===== src/rtl/fft_pkg.sv =====
// Shared FFT datapath definitions: default word size, serializer state type,
// and the bit-reversal helper used for reordered channel selection.
package fft_pkg;

  localparam int WORD_SIZE_DEF = 16;
  localparam int MAX_SEL_W     = 6;   // supports up to 64 channels

  typedef enum logic {
    IDLE   = 1'b0,
    STREAM = 1'b1
  } state_t;

  // Reverses the low 'width' bits of value; bits above 'width' come back zero.
  function automatic logic [MAX_SEL_W-1:0] bit_reverse(
    input logic [MAX_SEL_W-1:0] value,
    input int                   width
  );
    logic [MAX_SEL_W-1:0] full_rev;
    full_rev = '0;
    for (int i = 0; i < MAX_SEL_W; i++) begin
      full_rev[i] = value[MAX_SEL_W-1-i];
    end
    return full_rev >> (MAX_SEL_W - width);
  endfunction

endpackage


===== src/rtl/complex_frame_serializer_if.sv =====
// Parallel-frame input / serial-beat output bundle of the complex frame serializer.
// The master drives frames and consumes beats; the slave is the serializer.
interface complex_frame_serializer_if #(
  parameter int WORD_SIZE = fft_pkg::WORD_SIZE_DEF,
  parameter int N_CH      = 4
);
  localparam int SEL_W = $clog2(N_CH);

  logic [N_CH*WORD_SIZE-1:0] in_re;
  logic [N_CH*WORD_SIZE-1:0] in_im;
  logic                      in_valid;
  logic                      in_ready;
  logic                      bitrev;
  logic [WORD_SIZE-1:0]      out_re;
  logic [WORD_SIZE-1:0]      out_im;
  logic [SEL_W-1:0]          out_idx;
  logic                      out_valid;
  logic                      out_ready;
  logic                      out_last;

  modport master (
    output in_re, in_im, in_valid, bitrev, out_ready,
    input  in_ready, out_re, out_im, out_idx, out_valid, out_last
  );

  modport slave (
    input  in_re, in_im, in_valid, bitrev, out_ready,
    output in_ready, out_re, out_im, out_idx, out_valid, out_last
  );

endinterface


===== src/rtl/mux_n_complex.sv =====
// Combinational N_CH-to-1 complex sample selector over packed channel vectors;
// the generalised form of the fixed 4-to-1 complex mux.
module mux_n_complex #(
  parameter  int WORD_SIZE = fft_pkg::WORD_SIZE_DEF,
  parameter  int N_CH      = 4,
  localparam int SEL_W     = $clog2(N_CH)
) (
  input  logic [N_CH*WORD_SIZE-1:0] in_re,
  input  logic [N_CH*WORD_SIZE-1:0] in_im,
  input  logic [SEL_W-1:0]          sel,
  output logic [WORD_SIZE-1:0]      out_re,
  output logic [WORD_SIZE-1:0]      out_im
);

  always_comb begin
    // NOTE: defaults before the loop keep every path assigned, so no latch is inferred.
    out_re = '0;
    out_im = '0;
    for (int k = 0; k < N_CH; k++) begin
      if (sel == SEL_W'(k)) begin
        out_re = in_re[k*WORD_SIZE +: WORD_SIZE];
        out_im = in_im[k*WORD_SIZE +: WORD_SIZE];
      end
    end
  end

endmodule


===== src/rtl/complex_frame_serializer.sv =====
// Captures a frame of N_CH complex samples and streams them one per accepted
// beat, in natural or bit-reversed channel order.
module complex_frame_serializer
  import fft_pkg::*;
#(
  parameter int WORD_SIZE = WORD_SIZE_DEF,
  parameter int N_CH      = 4
) (
  input logic                      clk,
  input logic                      rst,
  complex_frame_serializer_if.slave bus
);

  localparam int SEL_W = $clog2(N_CH);

  state_t                    state_q, state_d;
  logic [SEL_W-1:0]          cnt_q;
  logic [SEL_W-1:0]          sel;
  logic [N_CH*WORD_SIZE-1:0] bank_re_q;
  logic [N_CH*WORD_SIZE-1:0] bank_im_q;
  logic                      bitrev_q;
  logic [WORD_SIZE-1:0]      mux_re;
  logic [WORD_SIZE-1:0]      mux_im;
  logic                      streaming;
  logic                      last_beat;
  logic                      beat_acc;
  logic                      in_ready;
  logic                      frame_acc;

  assign streaming = (state_q == STREAM);
  assign last_beat = streaming && (cnt_q == SEL_W'(N_CH - 1));
  assign beat_acc  = streaming && bus.out_ready;

  // Accepting a frame on the last-beat handshake keeps back-to-back frames bubble-free.
  assign in_ready     = !rst && (!streaming || (beat_acc && last_beat));
  assign frame_acc    = bus.in_valid && in_ready;
  assign bus.in_ready = in_ready;

  // State register.
  always_ff @(posedge clk or posedge rst) begin
    // NOTE: sequential state uses non-blocking assignments so all flops update together.
    if (rst) state_q <= IDLE;
    else     state_q <= state_d;
  end

  // Next-state logic.
  always_comb begin
    state_d = state_q;
    case (state_q)
      IDLE:    if (frame_acc) state_d = STREAM;
      STREAM:  if (beat_acc && last_beat) state_d = frame_acc ? STREAM : IDLE;
      default: state_d = IDLE;
    endcase
  end

  // Sample bank, latched order mode and beat counter.
  always_ff @(posedge clk or posedge rst) begin
    if (rst) begin
      // NOTE: the bank is reset because a zeroed bank is part of the defined reset state.
      bank_re_q <= '0;
      bank_im_q <= '0;
      bitrev_q  <= 1'b0;
      cnt_q     <= '0;
    end else if (frame_acc) begin
      bank_re_q <= bus.in_re;
      bank_im_q <= bus.in_im;
      bitrev_q  <= bus.bitrev;
      cnt_q     <= '0;
    end else if (beat_acc) begin
      cnt_q <= last_beat ? '0 : cnt_q + SEL_W'(1);
    end
  end

  assign sel = bitrev_q ? SEL_W'(bit_reverse(MAX_SEL_W'(cnt_q), SEL_W)) : cnt_q;

  mux_n_complex #(
    .WORD_SIZE (WORD_SIZE),
    .N_CH      (N_CH)
  ) u_mux (
    .in_re  (bank_re_q),
    .in_im  (bank_im_q),
    .sel    (sel),
    .out_re (mux_re),
    .out_im (mux_im)
  );

  // Output logic: beat fields are forced to zero whenever no beat is valid.
  always_comb begin
    bus.out_valid = 1'b0;
    bus.out_re    = '0;
    bus.out_im    = '0;
    bus.out_idx   = '0;
    bus.out_last  = 1'b0;
    if (streaming) begin
      bus.out_valid = 1'b1;
      bus.out_re    = mux_re;
      bus.out_im    = mux_im;
      bus.out_idx   = sel;
      bus.out_last  = last_beat;
    end
  end

endmodule


===== src/flat_wrapper.sv =====
// flat-port wrapper written by rule: the top's interface ports become plain ports
module complex_frame_serializer_flat import fft_pkg::*;
#(
  parameter int WORD_SIZE = WORD_SIZE_DEF,
  parameter int N_CH      = 4
)
  (clk, rst, bus_in_re, bus_in_im, bus_in_valid, bus_bitrev, bus_out_ready, bus_in_ready, bus_out_re, bus_out_im, bus_out_idx, bus_out_valid, bus_out_last);
  complex_frame_serializer_if #(.WORD_SIZE(WORD_SIZE), .N_CH(N_CH)) bus_i ();
  input logic clk;
  input logic rst;
  input wire logic [$bits(bus_i.in_re)-1:0] bus_in_re;
  input wire logic [$bits(bus_i.in_im)-1:0] bus_in_im;
  input wire logic [$bits(bus_i.in_valid)-1:0] bus_in_valid;
  input wire logic [$bits(bus_i.bitrev)-1:0] bus_bitrev;
  input wire logic [$bits(bus_i.out_ready)-1:0] bus_out_ready;
  output wire logic [$bits(bus_i.in_ready)-1:0] bus_in_ready;
  output wire logic [$bits(bus_i.out_re)-1:0] bus_out_re;
  output wire logic [$bits(bus_i.out_im)-1:0] bus_out_im;
  output wire logic [$bits(bus_i.out_idx)-1:0] bus_out_idx;
  output wire logic [$bits(bus_i.out_valid)-1:0] bus_out_valid;
  output wire logic [$bits(bus_i.out_last)-1:0] bus_out_last;
  assign bus_i.in_re = bus_in_re;
  assign bus_i.in_im = bus_in_im;
  assign bus_i.in_valid = bus_in_valid;
  assign bus_i.bitrev = bus_bitrev;
  assign bus_i.out_ready = bus_out_ready;
  assign bus_in_ready = bus_i.in_ready;
  assign bus_out_re = bus_i.out_re;
  assign bus_out_im = bus_i.out_im;
  assign bus_out_idx = bus_i.out_idx;
  assign bus_out_valid = bus_i.out_valid;
  assign bus_out_last = bus_i.out_last;
  complex_frame_serializer #(.WORD_SIZE(WORD_SIZE), .N_CH(N_CH)) u_core (.clk(clk), .rst(rst), .bus(bus_i));
endmodule

===== config.mk =====
export PLATFORM = asap7
export DESIGN_NAME = complex_frame_serializer_flat
export DESIGN_NICKNAME = d
export VERILOG_FILES = /design/src/rtl/fft_pkg.sv /design/src/rtl/complex_frame_serializer_if.sv /design/src/rtl/mux_n_complex.sv /design/src/rtl/complex_frame_serializer.sv /design/src/flat_wrapper.sv
export SDC_FILE = /design/constraint.sdc
export NUM_CORES = 1
export LEC_CHECK = 0
export ABC_AREA = 1
export BUFFER_PORTS_ARGS = -buffer_cell BUFx2_ASAP7_75t_R
export CAP_MARGIN = 10
export CORE_AREA = 1 1 16.2 16.4
export CORNER = TC
export CTS_CLUSTER_SIZE = 24
export DETAILED_ROUTE_END_ITERATION = 6
export DIE_AREA = 0 0 17.2 17.4
export GPL_TIMING_DRIVEN = 0
export HOLD_SLACK_MARGIN = 12.0
export PLACE_DENSITY = 0.82
export SETUP_SLACK_MARGIN = 30.0
export SLEW_MARGIN = 0
export SYNTH_ARGS = -nofsm -noshare
export SYNTH_HDL_FRONTEND = slang
export SYNTH_SLANG_ARGS = --single-unit

===== constraint.sdc =====
# times in ps, capacitances in fF
create_clock -name clk -period 772 [get_ports clk]
set_input_delay 38.6 -clock clk [delete_from_list [all_inputs] [get_ports clk]]
set_output_delay 38.6 -clock clk [all_outputs]
set_load 2 [all_outputs]

==> metrics.txt <==
VDD IR max 2.833 mV; Max Clk Rate 2243 MHz; CP Launch Point u_core.bitrev_q; Final min period 445.9 ps; top cells by area, synth DFFASRHQNx1, NAND2x1, NAND3x1; Seq cells post-synth 132; effective utilization at floorplan 57.08%; # IOs 170; share of cells above drive strength 1 38.61%; clock-pin slew on the worst setup and hold paths 15 ps; Layout area overhead 39.71%; DRC 0; outcome finished clean; M4 Wirelength 401 µm; TritonCTS Buffers 17; Die X 17.20 µm; buffer count from post-CTS setup fixing 0; Worst EP required 733 ps; die span in y 17.40 µm; critical path's slowest cell DFFASRHQNx1; crit-path cells INVx1 > NAND2x1 > NAND2x1 > NOR2x2 > BUFx3 > NAND2x1 > AOI21x1 > BUFx2; Initial DRC Count 250; GP Congestion 0.5795; first-pass GRT wire length 5152 µm; slew of the pin with the lowest slew margin 101.5 ps; RR Startpoint u_core.cnt_q[1]; Final nets 1744; DRT M2 WL 1128 µm; crit path kind reg2out; Synth area leader DFFASRHQNx1; Total GRT Usage 13.52%; post-synth top area share 38.21%; fin. max-slew vios 0; total number of vias 11110; Routed wire per std cell 1.960 µm; grt ovf 0; Top cell by count, worst path NAND2x1; worst hold start bus_in_im[2]; Mapped Cells 949; routed vias/inst 6.399; CP arrival 407 ps; vias in the first global route 10180; 1st-pass router iterations 4; Detailed Route WL 3403 µm; worst-case clock buffer depth 2; final core occ 79.75%; Hold Vio Cnt, Final 0; Root Buffer BUFx4; die area 299.3 µm²; Avg Cell Area, Syn 0.1380 µm²; Clk Latency, worst-skew pair 84 ps; final worst path period share 57.76%; Row Count 56; total chip power 1.361 mW; CTS sink count 132; port bufs 168; RSZ-0062 raised after global routing no; WHS Path Cells 5; sink of the worst hold path u_core.bank_im_q[2]; Reg2Reg Depth 9; count of max-cap constraint violations 0; M3 routed WL 1747 µm; Layout Skew 5.541 ps; crit-path max FO 10; antenna diode count 0; HPWL Detailed 2258 µm; H-tree depth 4; Worst Path Buf+Inv 3; Reg2Reg Setup Slack 466 ps; Netlist cell types 20; Core Area 229.4 µm²; final setup fails 0; r2r endpoint u_core.bank_re_q[35]; P_leak 127.4 nW; PwrDens 7438 mW/mm²; Worst Hold Class in2reg; Crit path largest cell delay 80 ps; CTS tree done; Syn. warnings 1; Seq/Total Area, Yosys 38.21%; Routed Antenna Nets 0; mapped cell area 131.0 µm²; crit end category primary output; type of origin of the critical path flip-flop; largest net degree at the start of global routing 49; worst rel slew slack 68.27%; family with the most delay on the worst path buffers and inverters
## metal layers
| layer | track usage [%] | share of wire [%] | vias to the layer above |
|---|---|---|---|
| M7 | 0 | 0 | - |
| M6 | 0 | 0 | 0 |
| M5 | 3.599 | 3.7 | 0 |
| M4 | 3.296 | 12 | 132 |
| M3 | 27.74 | 51 | 890 |
| M2 | 31.51 | 33 | 5913 |
| M1 | - | - | 4174 |
## where the power goes
part	leakage, nW	switching, mW	internal, mW
Combinational	98.2	0.518	0.283
Clock	6.93	0.0872	0.112
Sequential	22.2	0.0299	0.330
## state kept, by name, indices dropped and copies added, names as in the netlist
| name | cells |
|---|---|
| u_core.state_q | 1 |
| u_core.bank_re_q | 64 |
| u_core.cnt_q | 2 |
| u_core.bank_im_q | 64 |
| u_core.bitrev_q | 1 |
## worst reg2reg max path, delay by kind of cell, from the launching register on
| kind | cells | stage delay, ps |
|---|---|---|
| AO/OA/AOI/OAI | 1 | 26 |
| buffers and inverters | 4 | 145 |
| AND/OR/NAND/NOR | 4 | 60 |
| flip-flops | 1 | 55 |
## placed cells by master (no fill, tap or decap), types with 2 or more instances in the layout
| cell | instances |
|---|---|
| BUFx3 | 20 |
| BUFx2 | 554 |
| AO21x1 | 8 |
| INVx4 | 4 |
| NOR2x2 | 2 |
| BUFx4 | 4 |
| NOR2x1 | 7 |
| INVx3 | 6 |
| NAND2x1 | 259 |
| INVx1 | 133 |
| AOI21x1 | 65 |
| DFFASRHQNx1 | 132 |
| BUFx6f | 8 |
| TIEHIx1 | 132 |
| BUFx24 | 2 |
| OAI21x1 | 130 |
| AND2x2 | 2 |
| XOR2x2 | 2 |
| BUFx10 | 17 |
| NAND3x1 | 129 |
| BUFx8 | 2 |
## metrics by stage
step	instance area (µm²)	std cells	setup TNS, ps	setup slack (ps)	hold WS [ps]
floorplan	136.7	1080	0	118.0	47.07
global placement	152.2	1360	-7386	-68.91	65.85
detailed placement	153.1	1362	0	420.7	66.22
CTS	178.5	1675	0	327.9	-19.50
global route	183.0	1736	0	316.8	10.62
finish	183.0	1736	0	326.1	13.31
## kinds of logic (layout without fill, tap and decap cells)
| family | count (synthesis) | count (layout) | synth area share, % |
|---|---|---|---|
| xor+xnor | 2 | 2 | 0.2449 |
| flops | 132 | 132 | 38.21 |
| other cells | 1 | 132 | 0.03340 |
| simple gates | 400 | 400 | 34.05 |
| buf+inv | 210 | 754 | 9.463 |
| compound gates | 204 | 204 | 18.00 |
## layout make-up
class                   instances  area, µm²
multi-input cells             606      68.48
flip-flops and latches        132      50.04
fillers                      1003      46.47
repair buffers                512      38.05
plain buffers                  75      6.474
inverters                     135      5.963
tie cells                     132      5.774
clock buffers                  21      3.995
well taps                     112      3.266
clock inverters                11     0.9185
## worst max-delay path by stage
stage | cells after the start | to | slack (ps)
after floorplan | 6 | u_core.bank_im_q[34] | 118
after global placement | 7 | u_core.bank_re_q[38] | -69
after detailed placement | 8 | bus_out_im[3] | 421
after CTS | 8 | bus_out_im[3] | 328
after global routing | 8 | bus_out_im[3] | 317
final | 8 | bus_out_im[3] | 326
## what timing repair did
item,4_1_cts,5_1_grt
hold buffers,281,61
hold endpoints to repair,173,40
gates resized for setup,0,0
## synth_stat cells (all sizes together)
master / count
OAI21: 130
INV: 135
NOR3: 1
XOR2: 2
AO21: 8
NAND2: 259
AO22: 1
DFFASRHQN: 132
AOI21: 65
TIEHI: 1
BUF: 75
AND2: 2
NOR2: 9
NAND3: 129
(Power assumes the default switching activity.)
